$ cat src/rtl/alu_pkg.sv
// Shared ALU definitions: opSel encodings and default widths used by the ALU
// and by every block that borrows it.
package alu_pkg;
    localparam int ALU_DATA_WIDTH = 32;
    localparam int ALU_SEL_WIDTH  = 4;

    localparam logic [ALU_SEL_WIDTH-1:0] OP_ADD = 4'd0;
    localparam logic [ALU_SEL_WIDTH-1:0] OP_SUB = 4'd1;
    localparam logic [ALU_SEL_WIDTH-1:0] OP_AND = 4'd2;
    localparam logic [ALU_SEL_WIDTH-1:0] OP_OR  = 4'd3;
    localparam logic [ALU_SEL_WIDTH-1:0] OP_SLT = 4'd4;
    localparam logic [ALU_SEL_WIDTH-1:0] OP_XOR = 4'd5;
    localparam logic [ALU_SEL_WIDTH-1:0] OP_NOR = 4'd6;
    localparam logic [ALU_SEL_WIDTH-1:0] OP_SLL = 4'd7;
    localparam logic [ALU_SEL_WIDTH-1:0] OP_SLR = 4'd8;
endpackage

$ cat src/rtl/alu_mul_sequencer.sv
// Shift-add unsigned multiplier that borrows the shared ALU for every
// arithmetic step; product is the low DATA_WIDTH bits of a*b.
//
//  state | meaning
//  IDLE  | waiting for start; ALU released
//  ADD   | acc <= acc + mcand (current multiplier bit set)
//  SHL   | mcand <= mcand << 1
//  SHR   | mplier <= mplier >> 1; finish once it reaches zero
//  DONE  | product valid, done pulse
module alu_mul_sequencer
    import alu_pkg::*;
#(
    parameter int DATA_WIDTH = ALU_DATA_WIDTH,
    parameter int SEL_WIDTH  = ALU_SEL_WIDTH
) (
    input  logic                  clk,
    input  logic                  rst_n,
    input  logic                  start,
    input  logic                  flush,
    input  logic [DATA_WIDTH-1:0] a,
    input  logic [DATA_WIDTH-1:0] b,
    output logic                  busy,
    output logic                  done,
    output logic [DATA_WIDTH-1:0] product,
    output logic                  alu_own,
    output logic [DATA_WIDTH-1:0] alu_op1,
    output logic [DATA_WIDTH-1:0] alu_op2,
    output logic [SEL_WIDTH-1:0]  alu_opsel,
    output logic [4:0]            alu_shamt,
    input  logic [DATA_WIDTH-1:0] alu_result,
    input  logic                  alu_zero
);
    typedef enum logic [2:0] {
        S_IDLE,
        S_ADD,
        S_SHL,
        S_SHR,
        S_DONE
    } state_t;

    state_t                state;
    logic [DATA_WIDTH-1:0] acc;
    logic [DATA_WIDTH-1:0] mcand;
    logic [DATA_WIDTH-1:0] mplier;

    // A flush freezes the datapath so product keeps the partial acc.
    always_ff @(posedge clk or negedge rst_n) begin
        if (!rst_n) begin
            state  <= S_IDLE;
            acc    <= '0;
            mcand  <= '0;
            mplier <= '0;
        end else if (flush) begin
            state <= S_IDLE;
        end else begin
            case (state)
                S_IDLE: begin
                    if (start) begin
                        acc    <= '0;
                        mcand  <= a;
                        mplier <= b;
                        if (b == '0)     state <= S_DONE;
                        else if (b[0])   state <= S_ADD;
                        else             state <= S_SHL;
                    end
                end
                S_ADD: begin
                    acc   <= alu_result;
                    state <= S_SHL;
                end
                S_SHL: begin
                    mcand <= alu_result;
                    state <= S_SHR;
                end
                S_SHR: begin
                    mplier <= alu_result;
                    if (alu_zero)           state <= S_DONE;
                    else if (alu_result[0]) state <= S_ADD;
                    else                    state <= S_SHL;
                end
                S_DONE:  state <= S_IDLE;
                default: state <= S_IDLE;
            endcase
        end
    end

    assign busy    = (state != S_IDLE);
    assign done    = (state == S_DONE);
    assign product = acc;

    always_comb begin
        alu_own   = 1'b0;
        alu_op1   = '0;
        alu_op2   = '0;
        alu_opsel = '0;
        alu_shamt = '0;
        case (state)
            S_ADD: begin
                alu_own   = 1'b1;
                alu_op1   = acc;
                alu_op2   = mcand;
                alu_opsel = SEL_WIDTH'(OP_ADD);
            end
            S_SHL: begin
                alu_own   = 1'b1;
                alu_op1   = mcand;
                alu_opsel = SEL_WIDTH'(OP_SLL);
                alu_shamt = 5'd1;
            end
            S_SHR: begin
                alu_own   = 1'b1;
                alu_op1   = mplier;
                alu_opsel = SEL_WIDTH'(OP_SLR);
                alu_shamt = 5'd1;
            end
            default: ;
        endcase
    end
endmodule
$ cat config.mk
export PLATFORM = ihp-sg13g2
export DESIGN_NAME = alu_mul_sequencer
export DESIGN_NICKNAME = d
export VERILOG_FILES = /design/src/rtl/alu_pkg.sv /design/src/rtl/alu_mul_sequencer.sv
export SDC_FILE = /design/constraint.sdc
export NUM_CORES = 1
export LEC_CHECK = 0
export BUFFER_PORTS_ARGS = -buffer_cell sg13g2_buf_2
export CORE_MARGIN = 35
export CORE_UTILIZATION = 56
export DETAILED_ROUTE_END_ITERATION = 8
export PLACE_DENSITY = 0.92
export SKIP_CTS_REPAIR_TIMING = 1
export SLEW_MARGIN = 30
export SYNTH_ARGS = -nofsm -noshare
export SYNTH_HDL_FRONTEND = slang
export SYNTH_SLANG_ARGS = --single-unit
$ cat constraint.sdc
create_clock -name clk -period 2.1 [get_ports clk]
set_input_delay 0.21 -clock clk [delete_from_list [all_inputs] [get_ports clk]]
set_output_delay 0.21 -clock clk [all_outputs]
set_load 0.01 [all_outputs]
==> results of run 1 <==
synth_stat cells (2+ instances only):
cell type | instances | area share, %
mux2_1 | 160 | 29
nor3_2 | 2 | 0.32
nor4_1 | 9 | 0.97
inv_1 | 36 | 1.9
and4_1 | 2 | 0.29
buf_2 | 17 | 1.5
and2_1 | 34 | 3.1
buf_1 | 20 | 1.4
nor3_1 | 3 | 0.27
buf_8 | 5 | 1.2
nand2_1 | 3 | 0.22
a22oi_1 | 64 | 6.9
dfrbpq_1 | 99 | 48
nor2_1 | 36 | 2.6
buf_4 | 4 | 0.58
flip-flops by register name, indices dropped and copies added (netlist names):
| signal | count |
|---|---|
| mcand | 32 |
| mplier | 32 |
| product | 32 |
| state | 3 |
through the flow:
stage	instance area, µm²	total power [W]	hold slack (ns)	std cells	util (%)
2_1_floorplan	10100	0.00453	0.299	512	-
3_3_place_gp	12100	0.00515	0.309	744	70.1
3_5_place_dp	12100	0.00523	0.311	744	70.1
4_1_cts	12500	0.00630	0.0476	774	72.7
5_1_grt	12500	0.00653	0.0439	774	72.8
6_report	12500	0.00631	0.0594	774	72.8
worst paths after layout:
check                            from           to  slack [ns]
max in group asynchronous       rst_n   mplier[10]        1.30
min reg2reg                mplier[19]   mplier[19]        0.32
max reg2reg                  state[0]    mcand[28]        0.43
min                             flush     state[2]        0.06
max                          state[1]  alu_op1[20]        0.15
min in group asynchronous       rst_n    mcand[25]        0.08
logic make-up (layout without fill, tap and decap cells):
kind of cell	after synthesis	after routing	synth area share (%)
AOI/OAI and AO/OA	69	69	7.48
other	1	4	0.0720
muxes	160	160	28.8
buffers and inverters	83	345	6.73
and+or+nand+nor	97	97	8.77
DFF	99	99	48.1
per-layer routing:
layer / vias up / wire [µm] / GRT usage (%)
Metal2: 2440 / 14400 / 21.3
Metal5: - / 53 / 0
Metal4: 8 / 1500 / 0.599
Metal1: 2404 / - / -
Metal3: 244 / 14300 / 16.0
power by group through the flow:
| stage | sequential [W] | clock, W | combinational (W) |
|---|---|---|---|
| floorplan | 0.00354 | 0 | 0.000992 |
| global placement | 0.00361 | 0 | 0.00154 |
| detailed placement | 0.00363 | 0 | 0.00160 |
| CTS | 0.00361 | 0.00108 | 0.00161 |
| global route | 0.00366 | 0.00114 | 0.00173 |
| finish | 0.00362 | 0.00108 | 0.00161 |
critical path: cells and delay by family, from the launching register on:
family / cells / cell delay (ns)
DFF: 1 / 0.23
muxes: 1 / 0.22
and+or+nand+nor: 1 / 0.06
AOI/OAI and AO/OA: 1 / 0.10
buffers and inverters: 4 / 0.78
area by class of cell:
| cell class | instances | area (µm²) | area share, % |
|---|---|---|---|
| Clock inverter | 13 | 70.8 | 0.565 |
| Tie cell | 4 | 29.0 | 0.232 |
| Multi-Input combinational cell | 326 | 4550 | 36.3 |
| Timing Repair Buffer | 278 | 2430 | 19.4 |
| Inverter | 37 | 203 | 1.62 |
| Clock buffer | 17 | 392 | 3.13 |
| Sequential cell | 99 | 4850 | 38.7 |
cells in the final DEF (no fill, tap or decap), drive strengths merged:
cell type and count:
mux2 160, a221oi 1, and2 34, nor2b 1
a21oi 2, nor2 37, or4 1, dfrbpq 99
a21o 1, a22oi 64, or3 1, tielo 4
o21ai 1, nand2 4, buf 295, nand3b 1
inv 50, and4 2, nor3 5, nand3 1
nor4 10
==> impl_metrics.py, run 1 <==
metrics = {
    "run_status": {
        "status": "complete, but fails checks",
        "violations": "max-fanout violations",
    },
    "timing": {
        "drv_fanout": 1,
        "rsz0062_at_grt": "false",
        "fmax_ghz": 0.513,
        "setup_viol": 0,
        "tns_ns": 0,
        "fin_ws_ns": 0.149,
        "max_slew_margin_pct": 86.0,
        "worst_pin_slew_ns": 0.352,
        "period_minus_slack_ns": 1.95,
        "skew_ns": 0.00498,
        "finalHoldViolCount": 0,
        "slew_viol_final": 0,
        "fin_crit_sh_pct": 92.9,
    },
    "setup_path": {
        "path_cells": "buf_1 -> buf_1 -> buf_1 -> mux2_1 -> a22oi_1 -> nor2_1 -> buf_2",
        "slowest_delay_ns": 0.27,
        "startpoint_type": "flop",
        "criticalPathCategory": "reg2out",
        "rr_worst_depth": 7,
        "endpoint_kind": "output pin",
        "cpMaxStageDelayCell": "buf_1",
        "crit_top_cell": "buf_1",
        "critPathRequiredTime_ns": 1.89,
        "cp.arrival_ns": 1.74,
        "crit_fanout": 8,
    },
    "placement": {
        "io_buffers": 204,
        "dp_hpwl_um": 25600,
        "gp_routability_congestion": 0.609,
        "post-place-ws_ns": 0.500,
    },
    "synthesis": {
        "synth_cell_type_count": 30,
        "syn_inst": 509,
        "synth-seq-area-share_pct": 48.1,
        "ys.flop_type": "dfrbpq_1",
        "synth_area_um2": 10100,
        "yosysWarnings": 1,
        "syn_avg_cell_area_um2": 19.8,
        "synth_seq_cells": 99,
    },
    "final_layout": {
        "finalNetCount": 864,
        "layout-area-overhead-vs-synth_pct": 24.3,
        "final.fill_count": 715,
        "num_antenna_cells": 0,
        "drive_above_1_share_pct": 31.5,
    },
    "floorplanning": {
        "die_w_um": 204,
        "core_um2": 17200,
        "die_area_um2": 41700,
        "nWellTaps": 0,
        "fp-row-count": 34,
        "ios": 209,
        "start_util_pct": 58.6,
        "die_h_um": 204,
    },
    "clock_tree": {
        "cts_made_buffers": 17,
        "cts_root_buffer": "buf_4",
        "insertion_delay_ns": 0.33,
        "cts_htree_levels": 4,
        "path_clk_slew_ns": 0.04,
        "cts.path.max_buffers": 2,
        "cts.sinks": 99,
        "cts_tree": "built",
    },
    "hold_path": {
        "min_path_cells": 2,
        "hold_path.class": "in2reg",
    },
    "grt": {
        "grt_pass1_wl_um": 43200,
        "overflow": 0,
        "grt_util_all_layers_pct": 9.32,
        "antenna_found_initial": 0,
        "grt_start_max_net_pins": 17,
        "first_global_vias": 5307,
    },
    "power_and_ir_drop": {
        "clock_power_share_pct": 17.2,
        "p_leak_nw": 395,
        "switching_share_pct": 24.1,
        "max-vdd-ir-drop_mv": 4.57,
        "pwr-share-comb_pct": 25.5,
        "p_per_area_nw_per_um2": 504,
        "switching_power_w": 0.00152,
        "seqPwrFrac_pct": 57.3,
        "p_int_w": 0.00479,
    },
    "flow_run": {
        "max_cap_viol_count": 0,
    },
    "detailed_routing": {
        "avgRoutedWirePerCell_um": 39.1,
        "via_per_inst": 6.58,
        "drt_first_pass_iters": 5,
        "drtIter0Drc": 390,
        "finalWirelength_um": 30300,
        "drc": 0,
        "drtAntennaViolNets": 0,
        "vias": 5096,
    },
}
(Power assumes the default switching activity.)
==> run 2, diff against run 1 <==
- REMOVE_ABC_BUFFERS: unset -> 1
==> run 2 against run 1 <==
  * Total power down 0.31%
  * Wire length up 0.74%
  * Highest routed layer unchanged
  * Cell count down 0.78%
  * Die area unchanged
  * Clock-buffer cell count unchanged
  * Setup slack better by 0.060 ns
  * The flow still finishes with violations (max-fanout violations)
  * Non-clock buffer count down 6
  * Combinational power about the same
  * Worst hold slack better by 0.0085 ns
  * Critical path depth up 1
==> impl_metrics.py, run 2 (synthesis results as in run 1) <==
metrics = {
    "grt": {
        "overflow": 0,
        "first_global_vias": 5217,
        "antenna_found_initial": 0,
        "grt_start_max_net_pins": 17,
        "grt_util_all_layers_pct": 9.40,
        "grt_pass1_wl_um": 43100,
    },
    "detailed_routing": {
        "drc": 0,
        "routed-wl-metal4_um": 1670,
        "wl_metal3_um": 13300,
        "drtAntennaViolNets": 0,
        "finalWirelength_um": 30500,
        "via_per_inst": 6.59,
        "top_layer_used": "Metal5",
        "drt-metal2-wl_um": 15500,
        "vias": 5061,
        "avgRoutedWirePerCell_um": 39.7,
        "drtIter0Drc": 344,
        "drt_first_pass_iters": 5,
    },
    "clock_tree": {
        "cts_root_buffer": "buf_4",
        "cts_htree_levels": 4,
        "path_clk_slew_ns": 0.04,
        "cts.path.max_buffers": 2,
        "cts.sinks": 99,
        "insertion_delay_ns": 0.33,
        "cts_tree": "built",
        "cts_made_buffers": 17,
    },
    "floorplanning": {
        "core_um2": 17200,
        "die_h_um": 204,
        "fp-row-count": 34,
        "ios": 209,
        "start_util_pct": 58.6,
        "nWellTaps": 0,
        "die_area_um2": 41700,
        "die_w_um": 204,
    },
    "timing": {
        "worst_pin_slew_ns": 0.527,
        "period_minus_slack_ns": 1.89,
        "fin_ws_ns": 0.209,
        "skew_ns": 0.00615,
        "drv_fanout": 1,
        "setup_viol": 0,
        "fin_crit_sh_pct": 90.0,
        "max_slew_margin_pct": 79.0,
        "slew_viol_final": 0,
        "rsz0062_at_grt": "false",
        "finalHoldViolCount": 0,
        "fmax_ghz": 0.529,
    },
    "setup_path": {
        "reg2reg_from": "state[2]",
        "path_cells": "buf_2 -> inv_1 -> nor2_1 -> buf_2 -> buf_1 -> a22oi_1 -> nor2_1 -> buf_2",
        "crit_top_cell": "buf_2",
        "endpoint_kind": "output pin",
        "criticalPathCategory": "reg2out",
        "critPathRequiredTime_ns": 1.89,
        "cp-startpoint": "state[1]",
        "path_buf_inv": 5,
        "cpMaxStageDelayCell": "dfrbpq_1",
        "cp.arrival_ns": 1.68,
        "crit_fanout": 8,
        "slowest_delay_ns": 0.26,
        "startpoint_type": "flop",
        "critPathTopFamily": "buffers and inverters",
    },
    "power_and_ir_drop": {
        "max-vdd-ir-drop_mv": 3.81,
        "p_leak_nw": 388,
        "power.total_w": 0.00629,
        "p_per_area_nw_per_um2": 505,
    },
    "run_status": {
        "violations": "max-fanout violations",
        "status": "complete, but fails checks",
    },
    "final_layout": {
        "layout-area-overhead-vs-synth_pct": 23.5,
        "final.fill_count": 776,
        "regArea_um2": 4850,
        "num_antenna_cells": 0,
        "fin_cells": 768,
        "mostFrequentLayoutCells": "buf_2 (211), mux2_1 (160), dfrbpq_1 (99), a22oi_1 (64), buf_1 (61)",
        "multi_input_area_um2": 4540,
        "drive_above_1_share_pct": 30.7,
        "finalNetCount": 858,
        "final_area_um2": 12400,
        "final_common_cell": "buf_2",
    },
    "placement": {
        "dpl_cell_area_um2": 12000,
        "dp_hpwl_um": 25700,
        "io_buffers": 204,
        "post-place-ws_ns": 0.486,
        "dp_cells": 738,
        "gp_routability_congestion": 0.596,
    },
    "hold_path": {
        "hold_start": "alu_result[21]",
        "hold_path.class": "in2reg",
    },
    "flow_run": {
        "max_cap_viol_count": 0,
    },
}
run 2: per-layer routing:
layer   vias to the layer above  global-route usage (%)
Metal1                     2391                       -
Metal4                        4                   0.434
Metal2                     2419                    23.5
Metal3                      247                    14.6
Metal5                        -                       0
run 2: power by group:
group	switching [W]	total (W)	internal, W
Clock	0.000484	0.00108	0.000593
Combinational	0.000741	0.00160	0.000855
Sequential	0.000286	0.00361	0.00333
Total	0.00151	0.00629	0.00478
run 2: worst paths after layout:
kind / slack [ns] / cells past startpoint / endpoint
worst max-delay path: 0.21 / 8 / alu_op1[22]
worst min-delay path: 0.07 / 3 / product[21]
worst max register to register: 0.44 / 7 / mplier[10]
worst min register to register: 0.32 / 1 / mplier[1]
max in group asynchronous: 1.31 / 4 / mplier[29]
min in group asynchronous: 0.11 / 1 / mplier[26]
run 2: worst reg2reg max path: cells and delay by family, from the launching register on:
kind                   cells  stage delay, ns
multiplexers               1            0.19
AO/OA/AOI/OAI              1            0.24
flip-flops                 1            0.25
buffers and inverters      3            0.56
AND/OR/NAND/NOR            2            0.29
run 2: layout make-up:
type,instances,share of cell area [%]
Clock buffer,17,3.15
Multi-Input combinational cell,326,36.5
Tie cell,4,0.233
Timing Repair Buffer,272,18.9
Inverter,37,1.63
Sequential cell,99,39.0
Clock inverter,13,0.569
run 2: metrics by stage:
stage | TNS, ns | hold WS [ns] | util (%)
2_1_floorplan | -17.13 | 0.266 | -
3_3_place_gp | 0 | 0.309 | 69.6
3_5_place_dp | 0 | 0.311 | 69.6
4_1_cts | 0 | 0.0440 | 72.3
5_1_grt | 0 | 0.0418 | 72.3
6_report | 0 | 0.0679 | 72.3
==> run 3, diff against run 2 <==
- GPL_TIMING_DRIVEN: unset -> 1
- PLACE_DENSITY: 0.92 -> 0.9
==> run 3 against run 2 <==
  * The flow still finishes with violations (max-fanout violations)
  * Flip-flop and latch count stayed put
  * Register-to-register slack better by 0.08 ns
  * Critical path type unchanged
  * Clock power hardly changed
  * Setup slack got worse by 0.074 ns
  * Critical path depth down 1
  * Non-clock buffer count is 3 higher
  * Global-route usage shrank 0.094 points
  * Total power down 0.15%
  * Largest cell class unchanged
  * Cell count rose by 0.39%
  * Die area stayed put
  * Via count is 0.36% lower
  * Core utilization increased by 0.084 points
  * Highest routed layer is now Metal4
==> impl_metrics.py, run 3 (synthesis results as in run 1) <==
metrics = {
    "power_and_ir_drop": {
        "seqPwrFrac_pct": 57.5,
        "switching_share_pct": 24.0,
        "p_leak_nw": 395,
        "max-vdd-ir-drop_mv": 7.16,
        "power.total_w": 0.00628,
        "clock_power_share_pct": 17.2,
        "pwr-share-comb_pct": 25.3,
        "p_per_area_nw_per_um2": 504,
        "p_int_w": 0.00477,
        "switching_power_w": 0.00150,
    },
    "hold_path": {
        "min_path_cells": 2,
        "hold_start": "flush",
        "holdPathEnd": "state[2]",
        "hold_path.class": "in2reg",
    },
    "detailed_routing": {
        "drtAntennaViolNets": 0,
        "finalWirelength_um": 30100,
        "drtIter0Drc": 293,
        "drc": 0,
        "vias": 5043,
        "via_per_inst": 6.54,
        "drt_first_pass_iters": 5,
        "avgRoutedWirePerCell_um": 39.0,
    },
    "final_layout": {
        "final_area_um2": 12500,
        "fin_util_pct": 72.4,
        "layout-area-overhead-vs-synth_pct": 23.6,
        "fin_cells": 771,
        "num_antenna_cells": 0,
        "final.fill_count": 747,
        "finalNetCount": 861,
        "mostFrequentLayoutCells": "buf_2 (205), mux2_1 (160), dfrbpq_1 (99), buf_1 (70), a22oi_1 (64)",
        "final_common_cell": "buf_2",
        "drive_above_1_share_pct": 30.0,
    },
    "clock_tree": {
        "cts_made_buffers": 17,
        "cts_htree_levels": 4,
        "path_clk_slew_ns": 0.04,
        "cts_tree": "built",
        "insertion_delay_ns": 0.34,
        "cts_root_buffer": "buf_4",
        "cts.path.max_buffers": 2,
        "cts.sinks": 99,
    },
    "grt": {
        "grt_util_all_layers_pct": 9.30,
        "antenna_found_initial": 0,
        "first_global_vias": 5128,
        "grt_pass1_wl_um": 42700,
        "overflow": 0,
        "grt_start_max_net_pins": 17,
    },
    "floorplanning": {
        "die_h_um": 204,
        "core_um2": 17200,
        "die_area_um2": 41700,
        "die_w_um": 204,
        "ios": 209,
        "start_util_pct": 58.6,
        "nWellTaps": 0,
        "fp-row-count": 34,
    },
    "setup_path": {
        "path_depth": 7,
        "path_cells": "buf_1 -> buf_1 -> buf_1 -> mux2_1 -> a22oi_1 -> nor2_1 -> buf_2",
        "reg2reg_from": "state[0]",
        "critPathRequiredTime_ns": 1.89,
        "crit_top_cell": "buf_1",
        "reg2reg_slack_ns": 0.52,
        "rr_worst_depth": 6,
        "startpoint_type": "flop",
        "cpMaxStageDelayCell": "buf_1",
        "timing.rr.end": "mplier[14]",
        "crit_fanout": 8,
        "criticalPathCategory": "reg2out",
        "cp.arrival_ns": 1.76,
        "path_buf_inv": 4,
        "endpoint_kind": "output pin",
        "critPathTopFamily": "buffers and inverters",
        "slowest_delay_ns": 0.29,
    },
    "placement": {
        "dp_hpwl_um": 25300,
        "io_buffers": 204,
        "dpl_cell_area_um2": 12000,
        "gp_routability_congestion": 0.618,
        "dp_cells": 741,
    },
    "run_status": {
        "status": "complete, but fails checks",
        "violations": "max-fanout violations",
    },
    "timing": {
        "rsz0062_at_grt": "false",
        "period_minus_slack_ns": 1.97,
        "fin_crit_sh_pct": 93.6,
        "worst_pin_slew_ns": 0.309,
        "drv_fanout": 1,
        "max_slew_margin_pct": 87.7,
        "slew_viol_final": 0,
        "skew_ns": 0.0112,
        "tns_ns": 0,
        "setup_viol": 0,
        "fmax_ghz": 0.509,
        "finalHoldViolCount": 0,
    },
    "flow_run": {
        "max_cap_viol_count": 0,
    },
}
-- run 3: cell types whose count changed in the layout (fill, tap and decap cells not counted), sizes merged --
cell,before,now
buf,289,292
-- run 3: stage by stage --
stage / setup slack (ns) / hold WS, ns
CTS: 0.119 / 0.0444
global placement: 0.542 / 0.309
detailed placement: 0.509 / 0.312
floorplan: -0.446 / 0.266
global route: 0.0448 / 0.0194
finish: 0.135 / 0.0569
-- run 3: worst max path at each step --
stage	from	endpoint
after global routing	state[1]	alu_op1[11]
after detailed placement	state[1]	alu_op1[11]
after floorplan	state[1]	mplier[0]
final	state[1]	alu_op1[11]
after CTS	state[1]	alu_op1[11]
after global placement	state[1]	alu_op1[8]
-- run 3: final cells by class --
class	instances	area (µm²)	share of cell area, %
Timing Repair Buffer	275	2370	19.0
Tie cell	4	29.0	0.233
Clock buffer	17	392	3.15
Sequential cell	99	4850	38.9
Multi-Input combinational cell	326	4550	36.5
Clock inverter	13	70.8	0.568
Inverter	37	203	1.63
-- run 3: per-layer routing --
| metal | routed length, µm | vias up | track usage [%] |
|---|---|---|---|
| Metal4 | 1070 | 0 | 0 |
| Metal3 | 13700 | 192 | 14.9 |
| Metal1 | - | 2395 | - |
| Metal2 | 15400 | 2456 | 23.2 |
| Metal5 | 0 | - | 0 |
-- run 3: power groups by stage --
stage                     registers, W  logic [W]  clock network [W]
after floorplan                0.00358   0.000913                  0
after global placement         0.00360    0.00153                  0
final                          0.00361    0.00159            0.00108
after CTS                      0.00361    0.00160            0.00108
after detailed placement       0.00363    0.00158                  0
after global routing           0.00365    0.00171            0.00115
